The PDK used here is IHP SG13G2 with a modified .lib file: the timing, capacitance and power values were changed, while the .lef, .gds and wire RC files are unchanged. All results below are for the modified .lib, and differ from what the original PDK gives.

### src/rtl/pixel_stream_buffer.sv
// rtl/pixel_stream_buffer.sv - credit-driven elastic palette stage between solver read port and video sink
//
// Purpose: issues fetch credits upstream, maps each 4-bit iteration value through a
// writable 16-entry RGB565 palette and buffers the result in a DEPTH-entry FIFO so
// sink backpressure never loses pixels. Output beats carry start/end-of-packet flags.
//
// Ports:
//   clock, reset_n          system clock, asynchronous active-low reset
//   fetch_en                credit to the pixel iterator (one pixel may be issued)
//   in_valid/start/end/data pixel beat, LATENCY cycles after its fetch_en cycle
//   pal_we/addr/wdata       palette write port
//   out_ready               sink ready
//   out_valid/start/end/data FIFO head beat
//   overflow                sticky flag: a beat was dropped on a full FIFO
//   frame_count             completed output frames, wraps
module pixel_stream_buffer #(
  parameter int LATENCY = 2,
  parameter int DEPTH   = 8
) (
  input  logic        clock,
  input  logic        reset_n,
  output logic        fetch_en,
  input  logic        in_valid,
  input  logic        in_start,
  input  logic        in_end,
  input  logic [3:0]  in_data,
  input  logic        pal_we,
  input  logic [3:0]  pal_addr,
  input  logic [15:0] pal_wdata,
  input  logic        out_ready,
  output logic        out_valid,
  output logic        out_start,
  output logic        out_end,
  output logic [15:0] out_data,
  output logic        overflow,
  output logic [15:0] frame_count
);

  localparam int AW = $clog2(DEPTH);

  localparam logic [15:0] PAL_INIT [16] = '{
    16'h0000, 16'h0100, 16'h0200, 16'h0300, 16'h0400, 16'h0500, 16'h0600, 16'h0708,
    16'h0710, 16'h0618, 16'h0518, 16'h0418, 16'h0318, 16'h0218, 16'h0118, 16'h0018
  };

  typedef enum logic {SYNC = 1'b0, RUN = 1'b1} state_t;

  state_t             state;
  logic               arm;
  logic [LATENCY-1:0] issued;
  logic [AW:0]        occ;
  logic [AW:0]        inflight;
  logic [AW-1:0]      wr_ptr;
  logic [AW-1:0]      rd_ptr;
  logic [17:0]        mem [DEPTH];
  logic [15:0]        palette [16];
  logic [17:0]        head;
  logic               push_req;
  logic               pop;
  logic               push;

  // Credits still travelling through the iterator/solver pipeline.
  always_comb begin
    inflight = '0;
    for (int i = 0; i < LATENCY; i++) begin
      inflight = inflight + (AW+1)'(issued[i]);
    end
  end

  // Never promise more beats than the FIFO can hold once the pipeline drains.
  assign fetch_en = arm & ((occ + inflight) < (AW+1)'(DEPTH));

  assign push_req = in_valid & ((state == RUN) | in_start);
  assign pop      = out_valid & out_ready;
  // A simultaneous pop frees a slot, so a full FIFO still accepts the beat.
  assign push     = push_req & ((occ < (AW+1)'(DEPTH)) | pop);

  assign head      = mem[rd_ptr];
  assign out_valid = (occ != '0);
  // Gating keeps outputs at zero while empty (including straight after reset).
  assign out_start = out_valid & head[17];
  assign out_end   = out_valid & head[16];
  assign out_data  = out_valid ? head[15:0] : 16'h0000;

  always_ff @(posedge clock or negedge reset_n) begin
    if (!reset_n) begin
      state       <= SYNC;
      arm         <= 1'b0;
      issued      <= '0;
      occ         <= '0;
      wr_ptr      <= '0;
      rd_ptr      <= '0;
      overflow    <= 1'b0;
      frame_count <= 16'h0000;
      for (int i = 0; i < 16; i++) begin
        palette[i] <= PAL_INIT[i];
      end
    end else begin
      arm    <= 1'b1;
      issued <= (issued << 1) | LATENCY'(fetch_en);

      if ((state == SYNC) && in_valid && in_start) begin
        state <= RUN;
      end

      if (push) begin
        wr_ptr <= wr_ptr + AW'(1);
      end
      if (pop) begin
        rd_ptr <= rd_ptr + AW'(1);
      end
      case ({push, pop})
        2'b10:   occ <= occ + (AW+1)'(1);
        2'b01:   occ <= occ - (AW+1)'(1);
        default: occ <= occ;
      endcase

      if (push_req && !push) begin
        overflow <= 1'b1;
      end
      if (pop && out_end) begin
        frame_count <= frame_count + 16'd1;
      end

      // The push above already read the old entry combinationally this cycle.
      if (pal_we) begin
        palette[pal_addr] <= pal_wdata;
      end
    end
  end

  // Storage needs no reset: occupancy alone decides what is valid.
  always_ff @(posedge clock) begin
    if (push) begin
      mem[wr_ptr] <= {in_start, in_end, palette[in_data]};
    end
  end

endmodule

### config.mk
export PLATFORM = ihp-sg13g2
export DESIGN_NAME = pixel_stream_buffer
export DESIGN_NICKNAME = d
export VERILOG_FILES = /design/src/rtl/pixel_stream_buffer.sv
export SDC_FILE = /design/constraint.sdc
export NUM_CORES = 1
export LEC_CHECK = 0
export BUFFER_PORTS_ARGS = -buffer_cell sg13g2_buf_4
export CAP_MARGIN = 10
export CORE_UTILIZATION = 29
export DETAILED_ROUTE_END_ITERATION = 16
export GPL_TIMING_DRIVEN = 0
export LIB_FILES = /design/modified/sg13g2_stdcell_typ_1p20V_25C.lib
export PLACE_DENSITY_LB_ADDON = 0.08
export SYNTH_ARGS = -nofsm -noshare
export SYNTH_HDL_FRONTEND = slang
export SYNTH_SLANG_ARGS = --single-unit
### constraint.sdc
create_clock -name clock -period 2.29 [get_ports clock]
set_clock_uncertainty 0.05 [all_clocks]
set_input_delay 0.229 -clock clock [delete_from_list [all_inputs] [get_ports clock]]
set_output_delay 0.229 -clock clock [all_outputs]
set_load 0.01 [all_outputs]
### ihp-sg13g2_excerpts/config.mk
# Excerpt of ihp-sg13g2/config.mk
# A value set with ?= is a default, which the design's own settings replace.
export DONT_USE_CELLS += \
sg13g2_lgcp_1 \
sg13g2_sighold \
sg13g2_slgcp_1 \
sg13g2_dfrbp_2
export IO_PLACER_V ?= Metal2
export IO_PLACER_H ?= Metal3
export CORE_MARGIN ?= 17.5
export PLACE_DENSITY ?= 0.65
export MIN_ROUTING_LAYER    ?= Metal2
export MAX_ROUTING_LAYER    ?= Metal5
### ihp-sg13g2_excerpts/tech.lef
# Excerpt of ihp-sg13g2/lef/sg13g2_tech.lef
LAYER Metal2
  TYPE ROUTING ;
  DIRECTION VERTICAL ;
  PITCH 0.48 ;
  WIDTH 0.20 ;
END Metal2
LAYER Metal3
  TYPE ROUTING ;
  DIRECTION HORIZONTAL ;
  PITCH 0.42 ;
  WIDTH 0.20 ;
END Metal3
LAYER Metal4
  TYPE ROUTING ;
  DIRECTION VERTICAL ;
  PITCH 0.48 ;
  WIDTH 0.20 ;
END Metal4
LAYER Metal5
  TYPE ROUTING ;
  DIRECTION HORIZONTAL ;
  PITCH 0.42 ;
  WIDTH 0.20 ;
END Metal5
# Excerpt of ihp-sg13g2/lef/sg13g2_stdcell.lef
SITE CoreSite
  CLASS CORE ;
  SIZE 0.48 BY 3.78 ;
END CoreSite
### ihp-sg13g2_excerpts/setRC.tcl
# Excerpt of ihp-sg13g2/setRC.tcl
# Resistance in kohm and capacitance in pF, per um of wire. Final timing uses extracted values instead.
set_layer_rc -layer Metal2 -resistance 2.53519E-03 -capacitance 1.69121E-04
set_layer_rc -layer Metal3 -resistance 1.54329E-03 -capacitance 1.82832E-04
set_layer_rc -layer Metal4 -resistance 6.31424E-04 -capacitance 1.66454E-04
set_layer_rc -layer Metal5 -resistance 6.84051E-04 -capacitance 8.57431E-05
set_wire_rc -signal -resistance 2.07259E-03 -capacitance 1.73072E-04
set_wire_rc -clock -resistance 2.48603E-03 -capacitance 1.44812E-04
### ihp-sg13g2_excerpts/modified/cells.lib
/* modified .lib: these are not the original PDK's values */
/* An excerpt, not the whole library; the values are the modified ones that the flow read. Cells:
   for some kinds of gate, the type with the most instances after synthesis of run 1. It also covers
   part of the worst setup path after layout of run 1. Some of that path's arcs have their delay
   table, with only the index points near the path's slews and loads. Where several tables fit an
   arc's edges, the slowest sets its delay; tables that set no delay on this path are left out.
   Further tables are examples, with their first few index points only. Everything else is left out.
   */
/* /design/modified/sg13g2_stdcell_typ_1p20V_25C.lib (modified) */
library (sg13g2_stdcell_typ_1p20V_25C) {
  delay_model : table_lookup;
  capacitive_load_unit (1,pf);
  leakage_power_unit : "1pW";
  time_unit : "1ns";
  voltage_unit : "1V";
  input_threshold_pct_fall : 50;
  input_threshold_pct_rise : 50;
  nom_voltage : 1.2;
  output_threshold_pct_fall : 50;
  output_threshold_pct_rise : 50;
  slew_lower_threshold_pct_fall : 20;
  slew_lower_threshold_pct_rise : 20;
  slew_upper_threshold_pct_fall : 80;
  slew_upper_threshold_pct_rise : 80;
  power_lut_template (POWER_7x7ds1) {
    variable_1 : input_transition_time;
    variable_2 : total_output_net_capacitance;
  }
  lu_table_template (TIMING_DELAY_7x7ds1) {
    variable_1 : input_net_transition;
    variable_2 : total_output_net_capacitance;
  }
  power_lut_template (passive_POWER_7x1ds1) {
    variable_1 : input_transition_time;
  }
  cell (sg13g2_a21oi_1) {
    area : 9.072;
    cell_leakage_power : 207.203;
    pin (Y) {
      direction : "output";
      function : "!((A1*A2)+B1)";
    }
    pin (A1) {
      direction : "input";
      capacitance : 0.00412907;
    }
    pin (A2) {
      direction : "input";
      capacitance : 0.0041778;
    }
    pin (B1) {
      direction : "input";
      capacitance : 0.00394326;
    }
  }
  cell (sg13g2_a21oi_2) {
    area : 14.5152;
    pin (Y) {
      direction : "output";
      function : "!((A1*A2)+B1)";
      timing () {
        related_pin : "A1";
        timing_sense : negative_unate;
        timing_type : combinational;
        cell_rise (TIMING_DELAY_7x7ds1) {
          index_1 ("0.0186, 0.0966");
          index_2 ("0.001, 0.0468, 0.078");
          values ( \
            "0.0533615, 0.22315, 0.336253", \
            "0.0841224, 0.263616, 0.377294" \
          );
        }
      }
    }
    pin (A1) {
      direction : "input";
      capacitance : 0.00796386;
    }
    pin (A2) {
      direction : "input";
      capacitance : 0.00832998;
    }
    pin (B1) {
      direction : "input";
      capacitance : 0.00772695;
    }
  }
  cell (sg13g2_and2_1) {
    area : 9.072;
    cell_leakage_power : 147.243;
    pin (X) {
      direction : "output";
      function : "(A*B)";
      timing () {
        related_pin : "A";
        timing_sense : positive_unate;
        timing_type : combinational;
        cell_rise (TIMING_DELAY_7x7ds1) {
          index_1 ("0.0186, 0.0966, 0.174");
          index_2 ("0.001, 0.0234");
          values ( \
            "0.078894, 0.160748", \
            "0.1172, 0.200212", \
            "0.142337, 0.226332" \
          );
        }
      }
    }
    pin (A) {
      direction : "input";
      capacitance : 0.00358501;
    }
    pin (B) {
      direction : "input";
      capacitance : 0.00357593;
    }
  }
  cell (sg13g2_buf_2) {
    area : 9.072;
    cell_leakage_power : 170.652;
    pin (X) {
      direction : "output";
      function : "A";
    }
    pin (A) {
      direction : "input";
      capacitance : 0.003536;
    }
  }
  cell (sg13g2_buf_4) {
    area : 14.5152;
    pin (X) {
      direction : "output";
      function : "A";
      timing () {
        related_pin : "A";
        timing_sense : positive_unate;
        timing_type : combinational;
        cell_rise (TIMING_DELAY_7x7ds1) {
          index_1 ("0.0966, 0.174, 0.3294");
          index_2 ("0.001, 0.0936");
          values ( \
            "0.15421, 0.259415", \
            "0.194635, 0.303228", \
            "0.254842, 0.370786" \
          );
        }
      }
    }
    pin (A) {
      direction : "input";
      capacitance : 0.0049979;
    }
  }
  cell (sg13g2_buf_8) {
    area : 23.5872;
    pin (X) {
      direction : "output";
      function : "A";
      timing () {
        related_pin : "A";
        timing_sense : positive_unate;
        timing_type : combinational;
        cell_fall (TIMING_DELAY_7x7ds1) {
          index_1 ("0.0186, 0.0966");
          index_2 ("0.001, 0.1872, 0.312");
          values ( \
            "0.0863659, 0.17616, 0.225094", \
            "0.137271, 0.228723, 0.277739" \
          );
        }
      }
    }
    pin (A) {
      direction : "input";
      capacitance : 0.0115638;
    }
  }
  cell (sg13g2_dfrbpq_1) {
    area : 48.9888;
    cell_leakage_power : 765.774;
    pin (Q) {
      direction : "output";
      function : "IQ";
    }
    pin (CLK) {
      direction : "input";
      capacitance : 0.00415452;
      internal_power () {
        rise_power (passive_POWER_7x1ds1) {
          index_1 ("0.0186, 0.0966, 0.174");
          values ( \
            "0.0101631, 0.00980766, 0.00983195" \
          );
        }
      }
    }
    pin (D) {
      direction : "input";
      capacitance : 0.00212943;
    }
    pin (RESET_B) {
      direction : "input";
      capacitance : 0.00762999;
    }
    ff (IQ,IQN) {
      clear : "RESET_B'";
      clocked_on : "CLK";
      next_state : "D";
    }
  }
  cell (sg13g2_dfrbpq_2) {
    area : 50.8032;
    pin (Q) {
      direction : "output";
      function : "IQ";
      timing () {
        related_pin : "CLK";
        timing_sense : non_unate;
        timing_type : rising_edge;
        cell_fall (TIMING_DELAY_7x7ds1) {
          index_1 ("0.0186, 0.0966, 0.174");
          index_2 ("0.001, 0.0468, 0.078");
          values ( \
            "0.285221, 0.391879, 0.45183", \
            "0.349478, 0.456013, 0.516028", \
            "0.392766, 0.499293, 0.559315" \
          );
        }
      }
    }
    pin (CLK) {
      direction : "input";
      capacitance : 0.00416859;
    }
    pin (D) {
      direction : "input";
      capacitance : 0.00213492;
    }
    pin (RESET_B) {
      direction : "input";
      capacitance : 0.00769608;
    }
    ff (IQ,IQN) {
      clear : "RESET_B'";
      clocked_on : "CLK";
      next_state : "D";
    }
  }
  cell (sg13g2_inv_1) {
    area : 5.4432;
    cell_leakage_power : 104.585;
    pin (Y) {
      direction : "output";
      function : "!(A)";
      timing () {
        related_pin : "A";
        timing_sense : negative_unate;
        timing_type : combinational;
        cell_rise (TIMING_DELAY_7x7ds1) {
          index_1 ("0.0186, 0.0966, 0.174");
          index_2 ("0.001, 0.0234");
          values ( \
            "0.0269398, 0.111215", \
            "0.0521818, 0.166866", \
            "0.0647917, 0.210949" \
          );
        }
      }
    }
    pin (A) {
      direction : "input";
      capacitance : 0.00398576;
    }
  }
  cell (sg13g2_mux2_1) {
    area : 18.144;
    cell_leakage_power : 423.703;
    pin (X) {
      direction : "output";
      function : "(!S*A0)+(S*A1)";
      internal_power () {
        related_pin : "S";
        rise_power (POWER_7x7ds1) {
          index_1 ("0.0186, 0.0966, 0.174");
          index_2 ("0.001, 0.0234, 0.039");
          values ( \
            "0.0146136, 0.0152264, 0.0152706", \
            "0.0144665, 0.0150482, 0.0151423", \
            "0.0144163, 0.014884, 0.0149832" \
          );
        }
      }
    }
    pin (A0) {
      direction : "input";
      capacitance : 0.00378155;
    }
    pin (A1) {
      direction : "input";
      capacitance : 0.00392307;
    }
    pin (S) {
      direction : "input";
      capacitance : 0.00686842;
    }
  }
  cell (sg13g2_mux4_1) {
    area : 38.1024;
    pin (X) {
      direction : "output";
      function : "(A0*(!S0*!S1))+(A1*(S0*!S1))+(A2*(!S0*S1))+(A3*(S0*S1))";
      timing () {
        related_pin : "S0";
        timing_sense : negative_unate;
        timing_type : combinational;
        when : "(A2 * !A3 * S1)";
        cell_rise (TIMING_DELAY_7x7ds1) {
          index_1 ("0.0186, 0.0966");
          index_2 ("0.001, 0.0234");
          values ( \
            "0.181052, 0.264094", \
            "0.219472, 0.30285" \
          );
        }
      }
    }
    pin (A0) {
      direction : "input";
      capacitance : 0.00378406;
    }
    pin (A1) {
      direction : "input";
      capacitance : 0.00375325;
    }
    pin (A2) {
      direction : "input";
      capacitance : 0.00378223;
    }
    pin (A3) {
      direction : "input";
      capacitance : 0.00386622;
    }
    pin (S0) {
      direction : "input";
      capacitance : 0.0112183;
    }
    pin (S1) {
      direction : "input";
      capacitance : 0.00682455;
    }
  }
  cell (sg13g2_nand2_1) {
    area : 7.2576;
    cell_leakage_power : 138.118;
    pin (Y) {
      direction : "output";
      function : "!(A*B)";
      timing () {
        related_pin : "B";
        timing_sense : negative_unate;
        timing_type : combinational;
        cell_fall (TIMING_DELAY_7x7ds1) {
          index_1 ("0.0186, 0.0966");
          index_2 ("0.001, 0.0234");
          values ( \
            "0.044878, 0.164064", \
            "0.0764088, 0.211277" \
          );
        }
      }
    }
    pin (A) {
      direction : "input";
      capacitance : 0.00360741;
    }
    pin (B) {
      direction : "input";
      capacitance : 0.00372265;
    }
  }
  cell (sg13g2_nor2_1) {
    area : 7.2576;
    cell_leakage_power : 109.459;
    pin (Y) {
      direction : "output";
      function : "!(A+B)";
      timing () {
        related_pin : "A";
        timing_sense : negative_unate;
        timing_type : combinational;
        cell_rise (TIMING_DELAY_7x7ds1) {
          index_1 ("0.0186, 0.0966, 0.174");
          index_2 ("0.001, 0.0234");
          values ( \
            "0.0755062, 0.311251", \
            "0.118099, 0.367272", \
            "0.141242, 0.416153" \
          );
        }
      }
    }
    pin (A) {
      direction : "input";
      capacitance : 0.00398329;
    }
    pin (B) {
      direction : "input";
      capacitance : 0.00382397;
    }
  }
  cell (sg13g2_o21ai_1) {
    area : 9.072;
    cell_leakage_power : 125.374;
    pin (Y) {
      direction : "output";
      function : "!((A1+A2)*B1)";
      timing () {
        related_pin : "A1";
        timing_sense : negative_unate;
        timing_type : combinational;
        cell_rise (TIMING_DELAY_7x7ds1) {
          index_1 ("0.0186, 0.0966, 0.174");
          index_2 ("0.001, 0.0234");
          values ( \
            "0.113631, 0.380166", \
            "0.162092, 0.435254", \
            "0.193603, 0.4824" \
          );
        }
      }
      internal_power () {
        related_pin : "B1";
        rise_power (POWER_7x7ds1) {
          index_1 ("0.0186, 0.0966, 0.174");
          index_2 ("0.001, 0.0234, 0.039");
          values ( \
            "0.00233029, 0.00303695, 0.00302646", \
            "0.00211926, 0.00271218, 0.0027658", \
            "0.00232328, 0.00251313, 0.00270076" \
          );
        }
      }
    }
    pin (A1) {
      direction : "input";
      capacitance : 0.0052259;
    }
    pin (A2) {
      direction : "input";
      capacitance : 0.00517793;
    }
    pin (B1) {
      direction : "input";
      capacitance : 0.00497493;
    }
  }
  cell (sg13g2_or2_1) {
    area : 9.072;
    cell_leakage_power : 171.194;
    pin (X) {
      direction : "output";
      function : "(A+B)";
      timing () {
        related_pin : "A";
        timing_sense : positive_unate;
        timing_type : combinational;
        cell_rise (TIMING_DELAY_7x7ds1) {
          index_1 ("0.0186, 0.0966, 0.174");
          index_2 ("0.001, 0.0234");
          values ( \
            "0.059185, 0.128458", \
            "0.0982069, 0.168029", \
            "0.123372, 0.194107" \
          );
        }
      }
    }
    pin (A) {
      direction : "input";
      capacitance : 0.00372781;
    }
    pin (B) {
      direction : "input";
      capacitance : 0.00346865;
    }
  }
  cell (sg13g2_tiehi) {
    area : 7.2576;
    cell_leakage_power : 91.1638;
    pin (L_HI) {
      direction : "output";
      function : "1";
    }
  }
  cell (sg13g2_xnor2_1) {
    area : 14.5152;
    cell_leakage_power : 165.552;
    pin (Y) {
      direction : "output";
      function : "!(A^B)";
      timing () {
        related_pin : "A";
        timing_sense : non_unate;
        timing_type : combinational;
        cell_rise (TIMING_DELAY_7x7ds1) {
          index_1 ("0.0186, 0.0966");
          index_2 ("0.001, 0.0234");
          values ( \
            "0.069083, 0.236747", \
            "0.104061, 0.2776" \
          );
        }
      }
    }
    pin (A) {
      direction : "input";
      capacitance : 0.00770185;
    }
    pin (B) {
      direction : "input";
      capacitance : 0.00697098;
    }
  }
}
(results with the modified .lib)
-- Word level (Yosys, flattened, before mapping)
Memory sizes are Yosys's and may differ from the RTL's.
Cells that the tools add are included.
Widths: inputs -> output; s select.
- register bits: 287
- memory bits (writable): 144
- output and inout port bits: 37
- input port bits: 31
- logic and storage cells: 69
- memories: 1
- bitwise logic cells: 12
- multiplexer cells: 10
- magnitude comparators: 5
- equal/unequal tests: 2
- reductions and logical operators: 8
- $add $sub $neg: 7
- memory list (memory ; depth ; bits a word ; rd ports ; clocked after Yosys merged registers in ; wr ports ; line ; RTL):
    mem ; 8 ; 18 ; 1 ; 0 ; 1 ; 55 ; logic [17:0] mem [DEPTH];
- operators with widths (kind ; number):
    $bwmux 256 ; 1
    $bmux 16 s4 ; 1
    $demux 16 s4 ; 1
    $mux 16 ; 4
    $add 16x1->16 const B ; 1
    $ge 5x5->1 const B ; 2
    $not 4->5 ; 2
    $lt 4x4->1 const B ; 2
    $pmux 4 s2 ; 1
    $add 3x1->3 const B ; 2
    $and 1x1->1 ; 6
    $logic_and 1x1->1 ; 5
    $lt 5x1->1 const B ; 1
    $add 4x1->4 const B ; 1
    $add 4x2->4 ; 1
    $reduce_bool 4->1 ; 1
    $sub 4x1->4 const B ; 1
    $add 1x1->2 ; 1
    $eq 2x1->1 const B ; 1
    $eq 2x2->1 const B ; 1
    $mux 1 ; 2
    $or 1x1->1 ; 2
    $or 2x1->2 ; 1
    $reduce_bool 2->1 ; 1
    2 further kinds ; 2

-- Longest topological paths before layout
Gate-level depths: netlist of run 1.
- depth in word-level cells: 6
- mapped depth: 9

-- Worst setup path before layout of run 1
OpenSTA, ideal clock, no wires.
- kind: reg-to-reg
- start point: register frame_count[0]
- end point: register frame_count[14]
- arrival time: 1.784 ns
- stages on the path, launching flop included: 9
- data required time: 2.014 ns
- slack: 0.230 ns
- buffers on the path: 3
- setup time: 0.226 ns
- cells stage by stage: dfrbpq_1 > and2_1 > buf_1 > and4_1 > buf_1 > and4_1 > buf_4 > nand4_1 > xnor2_1
- word-level cells in the longest chain between the ends: 1
- ends and longest elaborated chain (element ; line ; RTL):
    start: declaration ; 36 ; output logic [15:0] frame_count
    start signal: assignment ; 122 ; frame_count <= frame_count + 16'd1;
    $add 16x1->16 ; 122 ;
Every way passes these cells.
A chain may end at the register's enable or synchronous reset.

-- Worst setup path in the final report of run 1
- start point: register rd_ptr[0]
- end point: output out_data[2]
- word-level cells in the longest chain between the ends: 2
- ends and longest elaborated chain (element ; line ; RTL):
    start: declaration ; 54 ; logic [AW-1:0] rd_ptr;
    start signal: assignment ; 110 ; rd_ptr <= rd_ptr + AW'(1);
    $mem_v2 8x18 ; - ;
    $mux 16 ; 83 ; assign out_data = out_valid ? head[15:0] : 16'h0000;
    end: declaration ; 34 ; output logic [15:0] out_data,
Every way passes these cells.

-- Cells and area after synthesis of run 1, for the excerpt's cell types
- cells by type (cell ; number ; area of all instances (sq um)):
    dfrbpq_1 ; 431 ; 21114.2
    mux2_1 ; 274 ; 4971.5
    o21ai_1 ; 214 ; 1941.4
    nand2_1 ; 194 ; 1408.0
    buf_2 ; 68 ; 616.9
    mux4_1 ; 64 ; 2438.6
    a21oi_1 ; 45 ; 408.2
    nor2_1 ; 42 ; 304.8
    buf_4 ; 36 ; 522.5
    xnor2_1 ; 19 ; 275.8
    buf_8 ; 18 ; 424.6
    inv_1 ; 13 ; 70.8
    and2_1 ; 11 ; 99.8
    or2_1 ; 11 ; 99.8
    tiehi ; 1 ; 7.3
    types not in the excerpt (19) ; 222 ; 2149.3
    all cells ; 1663 ; 36853.4

-- Worst setup path after layout of run 1, arc by arc
Loads are pin plus wire capacitance. Wire resistance can move a delay away from a plain table lookup.
- kind: reg-to-output
- launch clock arrival: 0.4713 ns
- arcs (cell ; arc ; edges ; input wire delay (ns) ; input transition (ns) ; output load (pF) ; arc delay (ns)):
    dfrbpq_2 ; CLK -> Q ; rise -> fall ; 0.0000 ; 0.0396 ; 0.0164 ; 0.3383
    buf_8 ; A -> X ; fall -> fall ; 0.0002 ; 0.0649 ; 0.0419 ; 0.1363
    buf_16 ; A -> X ; fall -> fall ; 0.0006 ; 0.0431 ; 0.0709 ; 0.1188
    buf_16 ; A -> X ; fall -> fall ; 0.0029 ; 0.0399 ; 0.0578 ; 0.1140
    buf_16 ; A -> X ; fall -> fall ; 0.0006 ; 0.0366 ; 0.1037 ; 0.1227
    mux4_1 ; S0 -> X ; fall -> rise ; 0.0008 ; 0.0472 ; 0.0079 ; 0.2208
    nand2_1 ; B -> Y ; rise -> fall ; 0.0001 ; 0.0538 ; 0.0091 ; 0.1047
    a21oi_2 ; A1 -> Y ; fall -> rise ; 0.0001 ; 0.0872 ; 0.0245 ; 0.1715
    buf_4 ; A -> X ; rise -> rise ; 0.0008 ; 0.1570 ; 0.0158 ; 0.2029
- arrival time: 2.0074 ns
- data required time: 2.0110 ns
- slack: 0.0036 ns

(results with the modified .lib)
==> results of run 1 <==
final cells by class:
cell class	instances	area [um^2]
Sequential cell	431	21100
Multi-Input combinational cell	1033	13800
Fill cell	7724	79800
Timing Repair Buffer	265	3820
Tie cell	145	1050
Clock inverter	1	5.44
Inverter	13	76.2
Clock buffer	65	2950
Buffer	177	2550
Antenna cell	1	5.44
cells in the mapped netlist (all sizes together), types with 4 or more instances:
cell    number
a22oi       19
nor3         9
nand2      195
and2        11
xnor2       19
xor2         4
mux2       274
or2         11
nand2b      64
mux4        64
nand4        6
nor2        44
a221oi      17
a21oi       45
nor2b       11
inv         13
o21ai      214
buf        185
nand3       18
dfrbpq     431
timing repair:
item / in CTS / in global routing
pin swaps: 22 / 35
hold buffers: 2 / 0
setup endpoints to repair: 238 / 198
hold endpoints to repair: 3 / 0
setup buffers: 26 / 30
resized for setup: 220 / 123
per-layer routing:
| metal | routed length (um) | GRT usage | share of wire | up-vias |
|---|---|---|---|---|
| Metal5 | 22 | 0 | 0.00023 | - |
| Metal4 | 1020 | 0.000547 | 0.011 | 2 |
| Metal3 | 42700 | 0.132 | 0.45 | 138 |
| Metal2 | 51700 | 0.194 | 0.54 | 6787 |
| Metal1 | - | - | - | 7035 |
stage by stage:
stage	utilization	cells
final	0.363	2131
after detailed placement	0.317	2016
after global routing	0.362	2130
after CTS	0.351	2102
after floorplan	-	1807
after global placement	0.308	1850
kinds of logic (layout without fill, tap and decap cells):
kind of cell,Yosys count,in the layout
mux,338,338
simple gates,375,375
other cells,1,146
xor+xnor,23,23
flops,431,431
buf+inv,198,521
compound gates,297,297
worst paths after layout:
kind,startpoint,endpoint,slack (ps),cells after the start
setup / recovery,rd_ptr[0],out_data[2],4,8
hold / removal,pal_wdata[9],palette[57],90,2
setup reg to reg,occ[3],mem[6][11],30,9
hold reg to reg,issued[0],issued[1],370,0
max in group asynchronous,reset_n,palette[48],460,5
min in group asynchronous,reset_n,palette[65],430,2
power groups by stage:
stage | clock network, mW | logic, mW | registers (mW)
2_1_floorplan | 0 | 4.62 | 12.8
3_3_place_gp | 0 | 6.11 | 13.1
3_5_place_dp | 0 | 6.35 | 13.1
4_1_cts | 7.43 | 6.90 | 13.0
5_1_grt | 7.70 | 7.68 | 13.2
6_report | 7.35 | 7.19 | 13.0
sequential cells by signal, indices dropped and copies added, names as in the netlist:
signal and cells:
issued 2, arm 1, rd_ptr 3, frame_count 16, palette 256, overflow 1, state 1, wr_ptr 3
mem 144, occ 4
==> impl_metrics.py, run 1 <==
metrics = {
    "run_status": {
        "status": "finished clean",
    },
    "synthesis": {
        "yosys.area_share.simple": 0.0822,
        "synthFlopType": "dfrbpq_1",
        "synth_cells": 1663,
        "ys_ff_latch": 431,
        "synth_top_cell_area_share": 0.573,
        "synth_area_mm2": 0.0369,
        "muxShareOfSynthArea": 0.201,
        "yosys.area.top_type": "dfrbpq_1",
        "yosysUniqueCellTypes": 34,
        "synth-xor-area-share": 0.00906,
        "synth_compound_area_frac": 0.0767,
        "synthTopCellsByArea": "dfrbpq_1 57%, mux2_1 13%, mux4_1 6.6%",
        "ys_seq_area_frac": 0.573,
        "syn-mean-instance-area_um2": 22.2,
        "synth_comb_area_leader": "multiplexers",
        "synth_warnings": 1,
    },
    "clock_network": {
        "cts.clk_slew.worst_paths_ps": 40,
        "clock_path_buffers": 3,
        "clkLatencyLatePin_ps": 490,
        "numCtsBuffers": 63,
        "htree_num_levels": 3,
        "clockRootBuffer": "buf_16",
        "cts_tree": "built",
        "clkSinkCount": 431,
    },
    "timing": {
        "slew_headroom": 0.764,
        "tightest_slew_ps": 593,
        "fmax_mhz": 437,
        "period_minus_slack_ps": 2290,
        "drv_fanout": 0,
        "rsz0062_at_grt": "yes",
        "fin_crit_sh": 0.998,
        "final.setup.tns_ps": 0,
        "setup-violations-final": 0,
        "final_max_slew_viol_count": 0,
        "finalHoldViolCount": 0,
        "layout_setup_ws_ps": 3.57,
        "hold_slack_ps": 89.5,
    },
    "global_routing": {
        "grt_max_degree": 9,
        "grt_pass1_vias": 15356,
        "antenna_found_initial": 0,
        "grt-ovfl-total": 0,
        "grtUsageTotal": 0.0802,
        "grt_first_pass_wirelength_mm": 134,
    },
    "floorplanning": {
        "placementRows": 93,
        "start_util": 0.294,
        "die_h_um": 391,
        "dieArea_mm2": 0.153,
        "taps": 0,
        "ioPinCount": 68,
        "die_x_um": 391,
        "coreArea_mm2": 0.125,
    },
    "power_and_ir_drop": {
        "vdd_ir_drop_max_mv": 13.0,
        "p_switching_mw": 6.82,
        "p_seq_frac": 0.472,
        "p_sw_frac": 0.248,
        "power_frac_comb": 0.261,
        "cellPowerDensity_mw_per_mm2": 607,
        "p_leak_nw": 8210,
        "p_total_mw": 27.5,
        "internal_power_mw": 20.7,
        "p_clk_frac": 0.267,
    },
    "final_layout": {
        "areaGrowthSynthToFinish_pct": 23.2,
        "fin_area_mm2": 0.0454,
        "final_nets": 2160,
        "final_cell_mix": "422 x dfrbpq_1, 274 x mux2_1, 214 x o21ai_1",
        "drive_above_1_share": 0.183,
        "final_common_cell": "dfrbpq_1",
    },
    "setup_path": {
        "end_kind": "output port",
        "max_stage_delay_ps": 340,
        "cp_slowest_cell": "dfrbpq_2",
        "arrival_ps": 2010,
        "path_delay_family": "buffers and inverters",
        "crit_buf_inv": 5,
        "crit_path_frequent_cell": "buf_16",
        "worstSetupPathType": "register to output port",
        "path_max_fanout": 8,
        "crit_chain": "buf_8 -> buf_16 -> buf_16 -> buf_16 -> mux4_1 -> nand2_1 -> a21oi_2 -> buf_4",
        "start_kind": "register",
        "crit_required_ps": 2010,
    },
    "drt": {
        "ant_nets": 0,
        "wl_mm": 95.5,
        "wl_per_cell_um": 44.8,
        "drt_pass1_iterations": 4,
        "drc": 0,
        "viasPerCell": 6.55,
        "drt_iter0_markers": 644,
        "vias": 13962,
    },
    "placed_design": {
        "placed_area_mm2": 0.0397,
        "port_buffers": 43,
        "dpl.hpwl_mm": 73.2,
        "place_congestion": 0.456,
        "post-place-ws_ps": -1950,
    },
    "worst_hold_path": {
        "hp-class": "input port to register",
    },
    "run": {
        "max_cap_viol_count": 0,
    },
}
Note: power is estimated with default switching activity, not from simulation.
==> run 2, diff against run 1 <==
--- a/config.mk
+++ b/config.mk
@@ -12,6 +12,7 @@
 export GPL_TIMING_DRIVEN = 0
 export LIB_FILES = /design/modified/sg13g2_stdcell_typ_1p20V_25C.lib
 export PLACE_DENSITY_LB_ADDON = 0.08
+export RECOVER_POWER = 25
 export SYNTH_ARGS = -nofsm -noshare
 export SYNTH_HDL_FRONTEND = slang
 export SYNTH_SLANG_ARGS = --single-unit
(results with the modified .lib)
==> run 2 against run 1 <==
  * The flow now finishes with violations (negative setup slack)
  * Sequential share of layout area is 0.061 points higher
  * First-iteration DRC count is 3.9% higher
  * Critical path type is now input port to register
  * Die area stayed put
  * Register-to-register slack hardly changed
  * Fmax is 7.0% lower
  * Power hardly changed
==> impl_metrics.py, run 2 (synthesis gave the netlist of run 1 again) <==
metrics = {
    "worst_hold_path": {
        "min_from": "pal_wdata[9]",
        "hold_depth": 2,
        "hp-class": "input port to register",
    },
    "final_layout": {
        "final_common_cell": "dfrbpq_1",
        "regArea_mm2": 0.0211,
        "regMostFlops": "palette",
        "nFillCells": 7732,
        "largest_reg_flops": 256,
        "drive_above_1_share": 0.170,
        "multi_input_area_mm2": 0.0138,
        "final_nets": 2160,
        "top_regs": "palette (256), mem (144), frame_count (16)",
        "areaGrowthSynthToFinish_pct": 23.0,
        "final_cell_mix": "424 x dfrbpq_1, 274 x mux2_1, 214 x o21ai_1",
    },
    "setup_path": {
        "arrival_ps": 2680,
        "crit_required_ps": 2510,
        "start_kind": "input port",
        "r2r_start": "occ[3]",
        "startpoint": "pal_we",
        "crit_chain": "buf_4 -> nor2b_1 -> nand2_1 -> nor3_1 -> buf_1 -> buf_4 -> buf_2 -> mux2_1",
        "worstRegToRegCells": 9,
        "end_kind": "register",
        "path_max_fanout": 8,
        "cp_slowest_cell": "buf_1",
        "crit_path_frequent_cell": "buf_4",
        "worstSetupPathType": "input port to register",
        "max_stage_delay_ps": 530,
    },
    "drt": {
        "drt_iter0_markers": 669,
        "drt_pass1_iterations": 4,
        "wl_per_cell_um": 44.8,
        "ant_nets": 0,
        "drc": 0,
        "vias": 13975,
        "wl_mm": 95.5,
        "viasPerCell": 6.56,
    },
    "floorplanning": {
        "placementRows": 93,
        "ioPinCount": 68,
        "dieArea_mm2": 0.153,
        "die_x_um": 391,
        "start_util": 0.294,
        "die_h_um": 391,
        "taps": 0,
        "coreArea_mm2": 0.125,
    },
    "timing": {
        "tightest_slew_ps": 591,
        "fin_crit_sh": 1.07,
        "final_max_slew_viol_count": 0,
        "slew_headroom": 0.764,
        "finalHoldViolCount": 0,
        "hold_slack_ps": 93.6,
        "rsz0062_at_grt": "yes",
        "drv_fanout": 0,
        "period_minus_slack_ps": 2460,
        "final.setup.tns_ps": -2570,
        "layout_setup_ws_ps": -170,
        "fmax_mhz": 407,
        "setup-violations-final": 39,
    },
    "placed_design": {
        "port_buffers": 43,
        "dpl.hpwl_mm": 73.2,
        "place_congestion": 0.456,
    },
    "run_status": {
        "violations": "negative setup slack",
        "status": "finished with violations",
    },
    "global_routing": {
        "grt_pass1_vias": 15356,
        "grt-ovfl-total": 0,
        "antenna_found_initial": 0,
        "grt_first_pass_wirelength_mm": 134,
        "grt_max_degree": 9,
        "grtUsageTotal": 0.0802,
    },
    "clock_network": {
        "cts.clk_slew.worst_paths_ps": 40,
        "clockRootBuffer": "buf_16",
        "clock_path_buffers": 3,
        "cts_tree": "built",
        "htree_num_levels": 3,
        "numCtsBuffers": 63,
        "clkLatencyLatePin_ps": 490,
        "clkSinkCount": 431,
    },
    "power_and_ir_drop": {
        "p_total_mw": 27.5,
        "cellPowerDensity_mw_per_mm2": 607,
        "vdd_ir_drop_max_mv": 13.0,
        "p_leak_nw": 8210,
    },
    "run": {
        "max_cap_viol_count": 0,
    },
}
-- run 2: changes by cell type in the layout (fill, tap and decap cells not counted) --
cell / previous run / this run
buf_1: 177 / 197
nand2_2: 20 / 19
buf_2: 80 / 63
dlygate4sd2_1: 0 / 3
buf_4: 78 / 72
nor3_1: 6 / 7
nand2_1: 175 / 176
nor3_2: 3 / 2
dfrbpq_2: 9 / 7
dfrbpq_1: 422 / 424
-- run 2: stage by stage --
stage / worst slack, ps / utilization / area [um^2] / cells
floorplan: 230 / - / 37900 / 1807
global placement: -2660 / 0.308 / 38500 / 1850
detailed placement: -1950 / 0.317 / 39700 / 2016
CTS: -155 / 0.351 / 44000 / 2102
global route: -158 / 0.362 / 45300 / 2130
finish: -170 / 0.362 / 45300 / 2131
-- run 2: critical path: cells and delay by family --
family                 cells  cell delay, ps
buffers and inverters      4            1380
multiplexers               1             250
AND/OR/NAND/NOR            3             820
-- run 2: area by class of cell --
type                       instances  share of cell area
multi-input combinational       1033               0.304
clock inverter                     1            0.000120
buffer                           177              0.0554
antenna                            1            0.000120
tie                              145              0.0232
sequential                       431               0.466
timing repair buffer             265              0.0840
inverter                          13             0.00168
clock buffer                      65              0.0651
-- run 2: path summary, 6_finish.rpt --
path                                endpoint  slack [ps]
worst max-delay path            palette[236]        -170
worst min-delay path             palette[57]          90
worst max register to register    mem[6][11]          30
worst min register to register     issued[1]         370
max in group asynchronous        palette[60]          70
min in group asynchronous        palette[65]         750
-- run 2: power by group --
group          internal, mW  total (mW)  switching (mW)
Combinational          4.26        7.18            2.92
Sequential             12.1        13.0           0.914
Clock                  4.36        7.35            2.98
Total                  20.7        27.5            6.82
-- run 2: routing by layer --
metal   vias to the layer above  wire [um]  global-route usage  part of all wire
Metal5                        -         30                   0           0.00031
Metal4                        4       1170            0.000547             0.012
Metal3                      132      42600               0.132              0.45
Metal2                     6802      51700               0.194              0.54
Metal1                     7037          -                   -                 -
-- run 2: repair_timing --
| action | 4_1_cts | 5_1_grt |
|---|---|---|
| pin swaps | 22 | 35 |
| resized for setup | 220 | 123 |
| hold endpoints to repair | 3 | 0 |
| hold buffers | 2 | 0 |
| setup buffers | 26 | 30 |
| endpoints found under the setup margin | 238 | 198 |
==> run 3, diff against run 2 <==
--- a/config.mk
+++ b/config.mk
@@ -7,6 +7,7 @@
 export LEC_CHECK = 0
 export BUFFER_PORTS_ARGS = -buffer_cell sg13g2_buf_4
 export CAP_MARGIN = 10
+export CORE_ASPECT_RATIO = 1.75
 export CORE_UTILIZATION = 29
 export DETAILED_ROUTE_END_ITERATION = 16
 export GPL_TIMING_DRIVEN = 0
(results with the modified .lib)
==> run 3 against run 2 <==
  * The run still ends with negative setup slack unresolved
  * Largest power group unchanged
  * Sequential power about the same
  * Cell count is 0.61% higher
  * Combinational power increased by 4.9%
==> impl_metrics.py, run 3 (synthesis gave the netlist of run 1 again) <==
metrics = {
    "run_status": {
        "status": "finished with violations",
        "violations": "negative setup slack",
    },
    "timing": {
        "layout_setup_ws_ps": -4.07,
        "tightest_slew_ps": 691,
        "fmax_mhz": 436,
        "drv_fanout": 0,
        "period_minus_slack_ps": 2290,
        "finalHoldViolCount": 0,
        "setup-violations-final": 1,
        "rsz0062_at_grt": "yes",
        "fin_crit_sh": 1.00,
        "final_max_slew_viol_count": 0,
        "slew_headroom": 0.724,
    },
    "global_routing": {
        "antenna_found_initial": 1,
        "grt_use_metal3": 0.104,
        "grt_use_metal2": 0.252,
        "grt-ovfl-total": 0,
        "grt_use_metal4": 0.000520,
        "grt_first_pass_wirelength_mm": 140,
        "grt_pass1_vias": 14776,
        "grtUsageTotal": 0.0853,
        "grt_max_degree": 9,
        "busiest_layer": "Metal2",
    },
    "floorplanning": {
        "die_x_um": 304,
        "die_h_um": 507,
        "start_util": 0.293,
        "ioPinCount": 68,
        "coreArea_mm2": 0.126,
        "taps": 0,
        "placementRows": 124,
        "dieArea_mm2": 0.154,
    },
    "power_and_ir_drop": {
        "p_seq_frac": 0.466,
        "p_clk_frac": 0.264,
        "internal_power_mw": 20.9,
        "vdd_ir_drop_max_mv": 9.90,
        "p_sw_frac": 0.250,
        "p_switching_mw": 6.99,
        "p_leak_nw": 8230,
        "power_frac_comb": 0.270,
        "cellPowerDensity_mw_per_mm2": 604,
    },
    "placed_design": {
        "port_buffers": 43,
        "post-place-ws_ps": -2300,
        "dpl.hpwl_mm": 79.6,
        "place_congestion": 0.462,
    },
    "setup_path": {
        "path_max_fanout": 8,
        "crit_buf_inv": 6,
        "crit_required_ps": 2520,
        "cp_slowest_cell": "buf_1",
        "arrival_ps": 2520,
        "crit_chain": "buf_2 -> nand2_1 -> buf_1 -> nor2_1 -> buf_2 -> buf_1 -> buf_2 -> buf_2 -> mux2_1",
        "start_kind": "input port",
        "max_stage_delay_ps": 420,
        "end_kind": "register",
        "worstSetupPathType": "input port to register",
        "cp_num_cells": 9,
        "crit_path_frequent_cell": "buf_2",
        "path_delay_family": "buffers and inverters",
        "worstRegToRegCells": 12,
        "r2r_setup_slack_ps": 10,
    },
    "final_layout": {
        "regMostFlops": "palette",
        "final_util": 0.367,
        "nFillCells": 7692,
        "largest_reg_flops": 256,
        "drive_above_1_share": 0.188,
        "final_cell_mix": "422 x dfrbpq_1, 274 x mux2_1, 214 x o21ai_1",
        "final_common_cell": "dfrbpq_1",
        "areaGrowthSynthToFinish_pct": 25.4,
        "final_nets": 2174,
        "n_antenna_cell": 0,
        "top_regs": "palette (256), mem (144), frame_count (16)",
    },
    "clock_network": {
        "clock_path_buffers": 3,
        "clkLatencyLatePin_ps": 490,
        "htree_num_levels": 3,
        "clkSinkCount": 431,
        "cts.clk_slew.worst_paths_ps": 40,
        "clockRootBuffer": "buf_16",
        "numCtsBuffers": 63,
        "cts_tree": "built",
    },
    "drt": {
        "wl_mm": 102,
        "drt_pass1_iterations": 4,
        "drt_iter0_markers": 868,
        "metal4_length_mm": 2.66,
        "drc": 0,
        "wl_metal2_mm": 63.9,
        "viasPerCell": 6.72,
        "ant_nets": 0,
        "wl_per_cell_um": 47.5,
        "wl_metal3_mm": 35.2,
        "vias": 14403,
    },
    "worst_hold_path": {
        "hold_depth": 2,
        "hp-class": "input port to register",
    },
    "run": {
        "max_cap_viol_count": 0,
    },
}
## run 3: changes by cell type in the layout (fill, tap and decap cells not counted), moves of 3 or more
cell,before,now
buf_1,197,180
buf_16,98,115
buf_2,63,71
buf_8,72,79
nand2_1,176,170
nand2_2,19,25
nor2_1,41,38
nor2_2,3,6
## run 3: worst register-to-register path, stage delays in order, from the launching register on
cell,delay (ps)
dfrbpq_2,340
buf_8,120
nor4_2,60
buf_2,180
buf_16,150
buf_8,110
nor2b_2,130
buf_8,170
and2_1,120
buf_4,150
buf_8,130
nand4_1,180
xnor2_1,170
## run 3: cell type report
class | count | area, um^2 | area share
Timing Repair Buffer | 278 | 4400 | 0.0952
Multi-Input combinational cell | 1033 | 13800 | 0.299
Clock inverter | 1 | 5.44 | 0.000118
Inverter | 13 | 74.4 | 0.00161
Buffer | 178 | 2790 | 0.0604
Sequential cell | 431 | 21100 | 0.457
Clock buffer | 65 | 2950 | 0.0638
Tie cell | 145 | 1050 | 0.0228
## run 3: final timing paths
| kind | start | to |
|---|---|---|
| hold reg to reg | issued[0] | issued[1] |
| setup / recovery | pal_addr[2] | palette[9] |
| hold / removal | pal_wdata[9] | palette[41] |
| setup reg to reg | occ[1] | frame_count[5] |
| min in group asynchronous | reset_n | frame_count[8] |
| max in group asynchronous | reset_n | palette[88] |
## run 3: layer usage
metal / part of all wire / up-vias
Metal5: 0 / -
Metal1: - / 7073
Metal4: 0.026 / 0
Metal3: 0.35 / 293
Metal2: 0.63 / 7037
## run 3: through the flow
stage               area [um^2]  power, mW  setup TNS, ps  hold slack (ps)  cells
finish                    46200       27.9          -4.07              101   2144
global route              46200       28.9          -6910             43.7   2144
CTS                       45100       27.6          -1760             33.0   2118
detailed placement        39700       19.5        -397720              373   2016
global placement          38500       19.3        -728950              348   1850
floorplan                 37900       17.4              0              331   1807
## run 3: power groups by stage
stage	combinational [mW]	sequential (mW)	clock [mW]
finish	7.53	13.0	7.37
detailed placement	6.45	13.1	0
global route	8.03	13.2	7.71
global placement	6.15	13.1	0
floorplan	4.62	12.8	0
CTS	7.17	13.0	7.43
## run 3: repair_timing
action | in CTS | in global routing
endpoints found under the hold margin | 4 | 0
setup buffers | 40 | 31
pin swaps | 39 | 48
hold buffers | 3 | 0
endpoints found under the setup margin | 294 | 209
gates resized for setup | 288 | 99
